===== config.mk =====
export PLATFORM = ihp-sg13g2
export DESIGN_NAME = game_sequencer
export DESIGN_NICKNAME = d
export VERILOG_FILES = /design/src/rtl/game_sequencer.sv
export SDC_FILE = /design/constraint.sdc
export NUM_CORES = 1
export LEC_CHECK = 0
export BUFFER_PORTS_ARGS = -buffer_cell sg13g2_buf_4
export CAP_MARGIN = 15
export CORE_AREA = 24 24 104 107
export CTS_BUF_LIST = sg13g2_buf_2
export DETAILED_ROUTE_END_ITERATION = 10
export DIE_AREA = 0 0 128 131
export PLACE_DENSITY = 0.75
export SYNTH_ARGS = -nofsm -noshare
export SYNTH_HDL_FRONTEND = slang
export SYNTH_SLANG_ARGS = --single-unit

===== constraint.sdc =====
create_clock -name clk -period 1.6 [get_ports clk]
set_clock_uncertainty 0.15 [all_clocks]
set_input_delay 0.16 -clock clk [delete_from_list [all_inputs] [get_ports clk]]
set_output_delay 0.16 -clock clk [all_outputs]
set_load 0.01 [all_outputs]

===== src/rtl/game_sequencer.sv =====
// Game-flow controller: frame tick prescaler plus the serve/play/miss/over/win
// phase machine that issues one-cycle restart, respawn and life commands.
module game_sequencer #(
  parameter int TICK_DIV  = 416667,
  parameter int TICK_W    = 19,
  parameter int MISS_HOLD = 60,
  parameter int HOLD_W    = 6
) (
  input  logic       clk,
  input  logic       rst,
  input  logic       i_start,
  input  logic       i_launch,
  input  logic       i_ball_lost,
  input  logic [1:0] i_life,
  input  logic [3:0] i_brick,
  output logic       o_tick,
  output logic       o_run,
  output logic       o_new_game,
  output logic       o_respawn,
  output logic       o_life_dec,
  output logic [2:0] o_state,
  output logic       o_over,
  output logic       o_win
);

  typedef enum logic [2:0] {
    S_IDLE  = 3'd0,
    S_SERVE = 3'd1,
    S_PLAY  = 3'd2,
    S_MISS  = 3'd3,
    S_OVER  = 3'd4,
    S_WIN   = 3'd5
  } state_t;

  localparam logic [TICK_W-1:0] TICK_LAST = TICK_W'(TICK_DIV - 1);
  localparam logic [HOLD_W-1:0] HOLD_END  = HOLD_W'(MISS_HOLD);

  state_t            state;
  logic [TICK_W-1:0] cnt;
  logic [HOLD_W-1:0] hold;

  assign o_state = state;

  always_ff @(posedge clk) begin
    if (rst) begin
      state      <= S_IDLE;
      cnt        <= '0;
      hold       <= '0;
      o_tick     <= 1'b0;
      o_run      <= 1'b0;
      o_new_game <= 1'b0;
      o_respawn  <= 1'b0;
      o_life_dec <= 1'b0;
      o_over     <= 1'b0;
      o_win      <= 1'b0;
    end else begin
      // Frame prescaler runs regardless of game phase
      o_tick <= (cnt == TICK_LAST);
      cnt    <= (cnt == TICK_LAST) ? '0 : cnt + 1'b1;

      o_new_game <= 1'b0;
      o_respawn  <= 1'b0;
      o_life_dec <= 1'b0;

      case (state)
        S_IDLE: begin
          if (i_start) begin
            state      <= S_SERVE;
            o_new_game <= 1'b1;
            o_respawn  <= 1'b1;
          end
        end
        S_SERVE: begin
          if (i_launch) begin
            state <= S_PLAY;
            o_run <= 1'b1;
          end
        end
        S_PLAY: begin
          // Clearing the last brick wins even if the ball drops in the same cycle
          if (i_brick == 4'd0) begin
            state <= S_WIN;
            o_run <= 1'b0;
            o_win <= 1'b1;
          end else if (i_ball_lost) begin
            state      <= S_MISS;
            o_run      <= 1'b0;
            hold       <= '0;
            o_life_dec <= (i_life != 2'd0);
          end
        end
        S_MISS: begin
          // i_life already reflects the decrement issued on entry
          if (hold == HOLD_END) begin
            if (i_life == 2'd0) begin
              state  <= S_OVER;
              o_over <= 1'b1;
            end else begin
              state     <= S_SERVE;
              o_respawn <= 1'b1;
            end
          end else if (o_tick) begin
            hold <= hold + 1'b1;
          end
        end
        S_OVER, S_WIN: begin
          if (i_start) begin
            state      <= S_SERVE;
            o_new_game <= 1'b1;
            o_respawn  <= 1'b1;
            o_over     <= 1'b0;
            o_win      <= 1'b0;
          end
        end
        default: begin
          state  <= S_IDLE;
          o_run  <= 1'b0;
          o_over <= 1'b0;
          o_win  <= 1'b0;
        end
      endcase
    end
  end

endmodule

* Yosys cells after proc, flatten, opt, wreduce, memory -nomap -nowiden
Index checks and enable logic that the tools add are counted.
** Operators by class
- Muxes and demuxes :: 26
- Reduce and logical (&&, ||, !) cells :: 18
- Bitwise gates (word level) :: 6
- $add $sub $neg :: 2
- Equality and inequality tests :: 18
** Operator list (count)
- two-way mux 6 bit :: 4
- adder 19 x 1 -> 19 bit (second input constant) :: 1
- == test 19 bit (second input constant) :: 1
- two-way mux 3 bit :: 6
- != test 2 bit (second input constant) :: 9
- case mux 3 bit (4 select lines) :: 1
- case mux 6 bit (2 select lines) :: 1
- two-way mux 1 bit :: 10
- case mux 1 bit (3 select lines) :: 3
- OR reduction 3 bit :: 3
- AND reduction 4 bit :: 2
- OR reduction 4 bit :: 2
- adder 6 x 1 -> 6 bit (second input constant) :: 1
- == test 3 x 2 -> 1 bit (second input constant) :: 2
- == test 3 bit (second input constant) :: 2
- == test 6 bit (second input constant) :: 1
- NOT 1 bit :: 6
- AND reduction 3 bit :: 2
- OR reduction 2 bit :: 3
- AND reduction 5 bit :: 1
- zero test 4 bit :: 1
- nonzero test 2 bit :: 2
- == test 3 x 1 -> 1 bit (second input constant) :: 1
- zero test 3 bit :: 1
- 4 further kinds :: 4
** Storage, ports and cells
- Output and inout port bits :: 10
- Logic and storage cells :: 80
- Flip-flop bits (word level) :: 35

* Longest topological paths before layout
Gate-level depths: netlist (run 1).
- Word-level depth :: 4
- Depth in mapped cells :: 7
- Mapped depth without buffers :: 5

* Worst setup path before layout (run 1)
OpenSTA, ideal clock, no wires.
- Kind :: register to register
- Start point :: register state[2] (netlist: o_state[2])
- End point :: register state[0] (netlist: o_state[0])
- Library setup time :: 117 ps
- Slack :: 418 ps
- Data required time :: 1333 ps
- Clock period less this slack :: 1182 ps
- Path buffers :: 1
- Cell stages (with the launch flop) :: 7
- Data arrival time :: 916 ps
- Path through :: dfrbpq_1 -> nor2b_2 -> and2_1 -> buf_2 -> a221oi_1 -> mux2_1 -> and2_1
** On the way
- Word-level cells in the longest chain between the ends :: 4
- Elaborated cells between the ends (all ways) :: 13
- Those cells by class :: eq/ne (9); mux (1); reduce/logical (3)
** Ends and longest elaborated chain
- start: declaration :: RTL line 38 : state_t state;
- start signal: assignment :: RTL line 46 : state <= S_IDLE;
- start signal: assignment :: RTL line 68 : state <= S_SERVE;
- start signal: assignment :: RTL line 75 : state <= S_PLAY;
- == test 3 bit or zero test 3 bit (tied branches) :: RTL line 65 : case (state)
- OR reduction 3 bit (no source line)
- != test 2 x 1 -> 1 bit (no source line)
- AND reduction 4 bit (no source line)
Parallel ways exist; a longest one is shown, timed or not.
A chain may end at the register's enable or synchronous reset.

* Final worst setup path (run 1)
- Start point :: register cnt[0]
- End point :: register cnt[14]
** On the way
- Word-level cells in the longest chain between the ends :: 2
- Elaborated cells between the ends (all ways) :: 3
- Those cells by class :: add/sub (1); eq/ne (1); reduce/logical (1)
** Ends and longest elaborated chain
- start: declaration :: RTL line 39 : logic [TICK_W-1:0] cnt;
- start signal: assignment :: RTL line 59 : cnt <= (cnt == TICK_LAST) ? '0 : cnt + 1'b1;
- branches (longest 2 deep; another with adder 19 x 1 -> 19 bit)
Several ways; the timed one is not identified.

==> parameters.txt, run 1 <==
Parameter                              Value

Logic synthesis
  Per-instance average area after synthesis ... 16.72 um2
  Post-synthesis register bit count ... 35
  Post-synthesis instance area ... 3378 um2
  Cell count after synthesis ... 202
  Warnings, synthesis ... 1
  Proportion of synthesized chip area in sequential cells ... 0.5075
  Cell variety after synth ... 33

Routing
  Aggregate routed wire length ... 5372 um
  Metal4 routed wirelength ... 186 um
  Initial DRC Count ... 100
  Length of routed Metal3 wiring ... 2448 um
  Initial DRT Pass Iterations ... 4
  Number of vias in the routed layout ... 1513
  Detailed-routing wirelength on Metal2 ... 2737 um
  Detail-routed net length per standard cell ... 19.75 um
  Routed Antenna Nets ... 0
  DR DRC count ... 0
  Via density per instance ... 5.563

Clocking
  Clock buffer count from CTS ... 9
  Root buf cell ... buf_2
  Clock slew at the register clock pins of the worst setup and hold paths ... 0.07 ns
  Clock sink total ... 35
  CTS tree ... done
  Buffer count from post-CTS setup fixing ... 0
  Clock insertion delay at the later pin of the skew report ... 0.25 ns
  Clock buffer depth ... 2
  Depth of the CTS H-tree ... 3

Global route
  Global-route wire length before repair ... 9129 um
  Congestion Overflow GR ... 0
  Vias in the first global route ... 1567
  Total track usage ... 0.04848
  Initial antenna violation count ... 0
  Pin count of the biggest net entering global routing ... 9

Timing
  Slew at the pin with the worst max-slew slack ... 0.2548 ns
  Min Tclk post-route ... 1.411 ns
  Setup TNS ... 0 ns
  Max-slew violation count ... 0
  Number of failing setup endpoints in the final timing report ... 0
  Max-slew headroom at the worst pin ... 0.8984
  Final count of hold timing violations ... 0
  Share of the cycle needed by the critical path after routing ... 0.8821
  Maximum clock rate ... 0.7086 GHz
  Setup repair after global routing missed its margin ... no
  Pins over their fanout limit ... 0

Pwr
  Sequential cell fraction of total power ... 0.705
  P_int ... 1416 uW
  Total power after layout ... 1748 uW
  VDD IR max ... 2.962 mV
  Leakage power ... 0.1587 uW
  Comb power frac ... 0.106
  Clock share of power ... 0.189
  Sw power ... 331.5 uW
  Power per cell area ... 433.7 nW/um2
  Switching fraction of total power ... 0.1897

Worst setup path
  Critical path capture point type ... flop
  Worst reg2reg path startpoint ... cnt[0]$_SDFF_PP0_
  Top delay family on crit path ... simple AND/OR/NAND/NOR gates
  Master of the slowest instance on the critical path ... a21o_1
  Worst-path cell chain ... nor3_2 -> nand4_1 -> nor4_1 -> a21o_1 -> buf_1 -> nor2_1
  Critical path start-end classification ... flop to flop
  Slowest Stage Delay on Critical Path ... 0.25 ns
  Max FO, Critical Path ... 8
  Arrival time of data at the critical path endpoint ... 1.40 ns
  Crit. Startpoint ... cnt[0]$_SDFF_PP0_
  Category of the worst setup path launch point ... flop
  Worst endpoint required time ... 1.59 ns
  WP buf/inv ... 1

Cells and area
  Count of placed standard cells in the final layout, fillers left out ... 272
  Total number of nets in the final design ... 280
  Count of inserted antenna diode cells ... 0
  Area Growth Syn to Fin ... 19.28%
  Fraction of final layout cells sized beyond drive strength 1 ... 0.1397
  Share of the core filled with cells ... 0.6371

Floorplan
  Y dimension of the die ... 131 um
  Effective utilization at floorplan ... 0.5341
  Area of the die ... 16770 um2
  Well tap count ... 0
  Horizontal die dimension ... 128 um
  Top-level port count ... 21
  Standard cell core area ... 6325 um2
  Total number of placement rows ... 21

Run
  Count of maximum capacitance violations ... 0

Placement
  Placed insts ... 255
  Detail Placement HPWL ... 4102 um
  RD Place Congestion ... 0.5077
  Total of buffers placed on input and output ports ... 20

Run status
  Status ... finished clean

Min path
  Min-Delay Path Class ... input port to flop
  Worst hold start ... i_launch
## Yosys cell counts, drive strengths merged
| master | number | share of area |
|---|---|---|
| or4 | 2 | 0.0086 |
| nand2 | 14 | 0.030 |
| nand3 | 8 | 0.021 |
| o21ai | 12 | 0.032 |
| nor3 | 15 | 0.045 |
| a21oi | 14 | 0.039 |
| a22oi | 1 | 0.0032 |
| nor2b | 6 | 0.017 |
| dfrbpq | 35 | 0.51 |
| or2 | 2 | 0.0054 |
| xnor2 | 7 | 0.030 |
| nor2 | 29 | 0.064 |
| nand4 | 6 | 0.019 |
| tiehi | 1 | 0.0021 |
| nand2b | 2 | 0.0070 |
| mux2 | 2 | 0.011 |
| and3 | 1 | 0.0038 |
| and4 | 2 | 0.0086 |
| inv | 8 | 0.013 |
| and2 | 6 | 0.016 |
| xor2 | 11 | 0.047 |
| nor4 | 8 | 0.032 |
| a221oi | 1 | 0.0043 |
| buf | 8 | 0.028 |
| a21o | 1 | 0.0038 |
## routing by layer
metal   GRT usage  up-vias  part of all wire
Metal5          0        -                 0
Metal4   0.001081        0             0.035
Metal3    0.07814       38              0.46
Metal2     0.1187      653              0.51
Metal1          -      822                 -
## layout make-up
cell class                 instances  area (um2)
tie                               35       254.0
timing repair buffer              30       390.1
multi-input combinational        150        1519
clock inverter                     5       27.22
clock buffer                       9       81.65
fill                             338        2295
sequential                        35        1715
inverter                           8       43.55
## worst paths after layout
path / slack, ns / end / depth (start not counted)
hold reg to reg: 0.17 / hold[3]$_SDFFE_PP0P_ / 2
hold / removal: 0.04 / o_run$_SDFFE_PP0P_ / 4
setup reg to reg: 0.19 / cnt[14]$_SDFF_PP0_ / 6
setup / recovery: 0.19 / cnt[14]$_SDFF_PP0_ / 6
## power by group through the flow
| stage | clock [uW] | sequential [uW] | combinational [uW] |
|---|---|---|---|
| 6_report | 331 | 1230 | 185 |
| 5_1_grt | 374 | 1230 | 209 |
| 4_1_cts | 337 | 1230 | 183 |
| 3_5_place_dp | 0 | 1250 | 177 |
| 3_3_place_gp | 0 | 1250 | 174 |
| 2_1_floorplan | 0 | 1250 | 118 |
## worst min-delay path, delay by kind of cell
kind | cells | cell delay (ns)
AOI/OAI and AO/OA | 2 | 0.11
and+or+nand+nor | 1 | 0.07
buffers and inverters | 1 | 0.06
## cell families (layout without fill, tap and decap cells)
logic type / Yosys count / in the layout / share of synthesized area
compound gates: 29 / 29 / 0.08270
simple gates: 101 / 101 / 0.2787
other cells: 1 / 35 / 0.002148
flops: 35 / 35 / 0.5075
buf+inv: 16 / 52 / 0.04082
xor+xnor: 18 / 18 / 0.07734
mux: 2 / 2 / 0.01074
## state kept, by name, indices dropped and copies added (netlist names)
name	flops
o_respawn	1
hold	6
cnt	19
o_over	1
o_run	1
o_win	1
o_new_game	1
o_state	3
o_tick	1
o_life_dec	1
## timing repair
action | CTS | global route
endpoints found under the hold margin | 4 | 0
hold buffers | 3 | 0
resized for setup | 0 | 0
## stage by stage
step	hold slack [ns]	cell area, um2	setup slack (ns)
6_report	0.03550	4030	0.1887
5_1_grt	0.02666	4030	0.05276
4_1_cts	0.02644	4030	0.1892
3_5_place_dp	0.1579	3872	0.2063
3_3_place_gp	0.1554	3872	0.2168
2_1_floorplan	0.1091	3625	0.4175
## layout by cell type (no fill, tap or decap), types with 2 or more instances in the layout
master,netlist,final
nor4_2,2,2
a21oi_1,13,13
dfrbpq_1,35,35
nand4_1,6,6
o21ai_1,12,12
dlygate4sd3_1,0,3
or4_1,2,2
tiehi,1,35
nand2_1,14,14
nor2_2,2,2
buf_4,0,20
xor2_1,11,11
nor3_1,13,13
mux2_1,2,2
xnor2_1,7,7
nor3_2,2,2
or2_1,2,2
nor4_1,6,6
nor2b_1,5,5
nor2_1,27,27
and4_1,2,2
nand3_1,8,8
buf_1,4,7
buf_2,2,9
inv_1,8,13
and2_1,6,6
Power figures use the tool's default switching activity.
==> run 2, diff against run 1 <==
--- a/config.mk
+++ b/config.mk
@@ -7,11 +7,11 @@
 export LEC_CHECK = 0
 export BUFFER_PORTS_ARGS = -buffer_cell sg13g2_buf_4
 export CAP_MARGIN = 15
-export CORE_AREA = 24 24 104 107
+export CORE_AREA = 24 24 90 125
 export CTS_BUF_LIST = sg13g2_buf_2
 export DETAILED_ROUTE_END_ITERATION = 10
-export DIE_AREA = 0 0 128 131
-export PLACE_DENSITY = 0.75
+export DIE_AREA = 0 0 114 149
+export PLACE_DENSITY = 0.78
 export SYNTH_ARGS = -nofsm -noshare
 export SYNTH_HDL_FRONTEND = slang
 export SYNTH_SLANG_ARGS = --single-unit
==> constraint.sdc (replaced) <==
create_clock -name clk -period 1.2 [get_ports clk]
set_clock_uncertainty 0.15 [all_clocks]
set_input_delay 0.12 -clock clk [delete_from_list [all_inputs] [get_ports clk]]
set_output_delay 0.12 -clock clk [all_outputs]
set_load 0.01 [all_outputs]
==> parameters.txt, run 2 (synthesis results as in run 1) <==
Parameter                              Value

Worst setup path
  Arrival time of data at the critical path endpoint ... 1.23 ns
  R2R Path End ... o_state[0]$_SDFFE_PP0P_
  Category of the worst setup path launch point ... flop
  Critical path capture point type ... flop
  Critical Path Stages ... 6
  Worst endpoint required time ... 1.19 ns
  Worst reg2reg path startpoint ... hold[5]$_SDFFE_PP0P_
  Crit. Startpoint ... hold[5]$_SDFFE_PP0P_
  Worst-path cell chain ... nor2b_2 -> nand4_1 -> buf_1 -> a221oi_1 -> mux2_1 -> and2_1
  Top delay family on crit path ... simple AND/OR/NAND/NOR gates
  Setup crit end ... o_state[0]$_SDFFE_PP0P_
  Max FO, Critical Path ... 2
  Critical path start-end classification ... flop to flop
  WP buf/inv ... 1
  Slowest Stage Delay on Critical Path ... 0.19 ns
  Depth of the most critical reg-to-reg path ... 6
  Setup slack on the worst flop-to-flop path ... -0.04 ns
  Master of the slowest instance on the critical path ... dfrbpq_1

Placement
  RD Place Congestion ... 0.4679
  Cell area reported after detailed placement ... 4164 um2
  Total of buffers placed on input and output ports ... 20
  Placed insts ... 294
  Detail Placement HPWL ... 4716 um

Cells and area
  Total number of nets in the final design ... 328
  Footprint of the multi-input gates ... 1591 um2
  Largest register by flop count ... cnt
  Count of placed standard cells in the final layout, fillers left out ... 320
  Most frequent cells in the layout ... buf_1, tiehi, dfrbpq_1
  Leading cell type in the layout, fill and taps excluded ... buf_1
  Register area ... 1724 um2
  Filler cell count in the final layout ... 319
  Fraction of final layout cells sized beyond drive strength 1 ... 0.2094
  Area Growth Syn to Fin ... 34.75%
  Count of inserted antenna diode cells ... 0
  Number of flip-flops under the largest register name ... 19
  Design Area, Final ... 4552 um2

Clocking
  Clock buffer count from CTS ... 9
  Clock buffer depth ... 2
  Root buf cell ... buf_2
  Clock insertion delay at the later pin of the skew report ... 0.25 ns
  Depth of the CTS H-tree ... 3
  Clock slew at the register clock pins of the worst setup and hold paths ... 0.06 ns
  Clock sink total ... 35
  CTS tree ... done

Floorplan
  Standard cell core area ... 6463 um2
  Horizontal die dimension ... 114 um
  Well tap count ... 0
  Effective utilization at floorplan ... 0.5227
  Total number of placement rows ... 26
  Y dimension of the die ... 149 um
  Area of the die ... 16990 um2
  Top-level port count ... 21

Timing
  Share of the cycle needed by the critical path after routing ... 1.030
  Min Tclk post-route ... 1.235 ns
  Max-slew violation count ... 0
  Worst setup slack after layout ... -0.03548 ns
  Setup repair after global routing missed its margin ... yes
  Pins over their fanout limit ... 0
  Number of failing setup endpoints in the final timing report ... 2
  Maximum clock rate ... 0.8094 GHz
  Slew at the pin with the worst max-slew slack ... 0.2133 ns
  Max-slew headroom at the worst pin ... 0.9149
  Final count of hold timing violations ... 0

Routing
  Initial DRT Pass Iterations ... 4
  DR DRC count ... 0
  Number of vias in the routed layout ... 1674
  Aggregate routed wire length ... 6201 um
  Length of routed Metal3 wiring ... 2194 um
  Detailed-routing wirelength on Metal2 ... 3739 um
  Detail-routed net length per standard cell ... 19.38 um
  Metal4 routed wirelength ... 267 um
  Initial DRC Count ... 114
  Via density per instance ... 5.231
  Uppermost layer routed ... Metal4
  Routed Antenna Nets ... 0

Global route
  Pin count of the biggest net entering global routing ... 9
  Vias in the first global route ... 1654
  Total track usage ... 0.05448
  Initial antenna violation count ... 0
  Congestion Overflow GR ... 0
  Global-route wire length before repair ... 9979 um

Min path
  Min-Delay Path Class ... input port to flop

Pwr
  Leakage power ... 0.1413 uW
  Power per cell area ... 521.1 nW/um2
  VDD IR max ... 5.626 mV

Run status
  Status ... finished with violations
  Failing checks ... negative setup slack

Run
  Count of maximum capacitance violations ... 0
run 2: cell types whose count changed in the layout (fill, tap and decap cells not counted), moves of 4 or more:
| cell | previous run | this run |
|---|---|---|
| buf_1 | 7 | 42 |
| buf_2 | 9 | 15 |
| dfrbpq_1 | 35 | 30 |
| dfrbpq_2 | 0 | 5 |
| nor3_1 | 13 | 9 |
| nor3_2 | 2 | 6 |
run 2: stage by stage:
stage,total power [uW],utilization,TNS [ns],setup slack (ns),hold WS [ns]
finish,2372,0.7044,-0.03761,-0.03548,0.08360
global route,2469,0.7044,-1.523,-0.1131,0.06974
CTS,2367,0.6828,0,0.0004012,0.06425
detailed placement,1927,0.6443,-0.2645,-0.03253,0.1511
global placement,1923,0.6443,-0.1230,-0.01586,0.1442
floorplan,1821,-,0,0.01755,0.06910
run 2: how the worst min path moves through the flow:
stage                           start                     to  cells after the start
after floorplan           i_ball_lost  o_life_dec$_SDFF_PP0_                      2
after global placement    i_ball_lost  o_life_dec$_SDFF_PP0_                      3
after detailed placement  i_ball_lost  o_life_dec$_SDFF_PP0_                      3
after CTS                   i_life[1]    o_over$_SDFFE_PP0P_                      6
after global routing        i_life[1]    o_over$_SDFFE_PP0P_                      6
final                       i_life[1]    o_over$_SDFFE_PP0P_                      6
run 2: report_power, final:
part	total (uW)	switching (uW)	internal, uW
clock	427	267	160
combinational	310	165	145
sequential	1640	18.2	1620
run 2: worst register-to-register path, stage delays in order, from the launching register on:
cell and delay [ns]:
dfrbpq_1 0.19, nor2b_2 0.10, nand4_1 0.15, buf_1 0.11
a221oi_1 0.17, mux2_1 0.19, and2_1 0.07
run 2: per-layer routing:
layer	vias up	GRT usage
Metal1	917	-
Metal2	716	0.1597
Metal3	41	0.06661
Metal4	0	0.002806
Metal5	-	0
run 2: final cells by class:
type / instances / area share
tie cells: 35 / 0.05580
flip-flops and latches: 35 / 0.3786
inverters: 8 / 0.009566
repair buffers: 78 / 0.1825
clock buffers: 9 / 0.01794
clock inverters: 5 / 0.005978
multi-input cells: 150 / 0.3495
run 2: repair_timing:
action                     4_1_cts  5_1_grt
pin swaps                        5       13
setup endpoints to repair       22       31
hold buffers                     5        0
resized for setup                6       23
hold endpoints to repair         7        0
setup buffers                    2        5
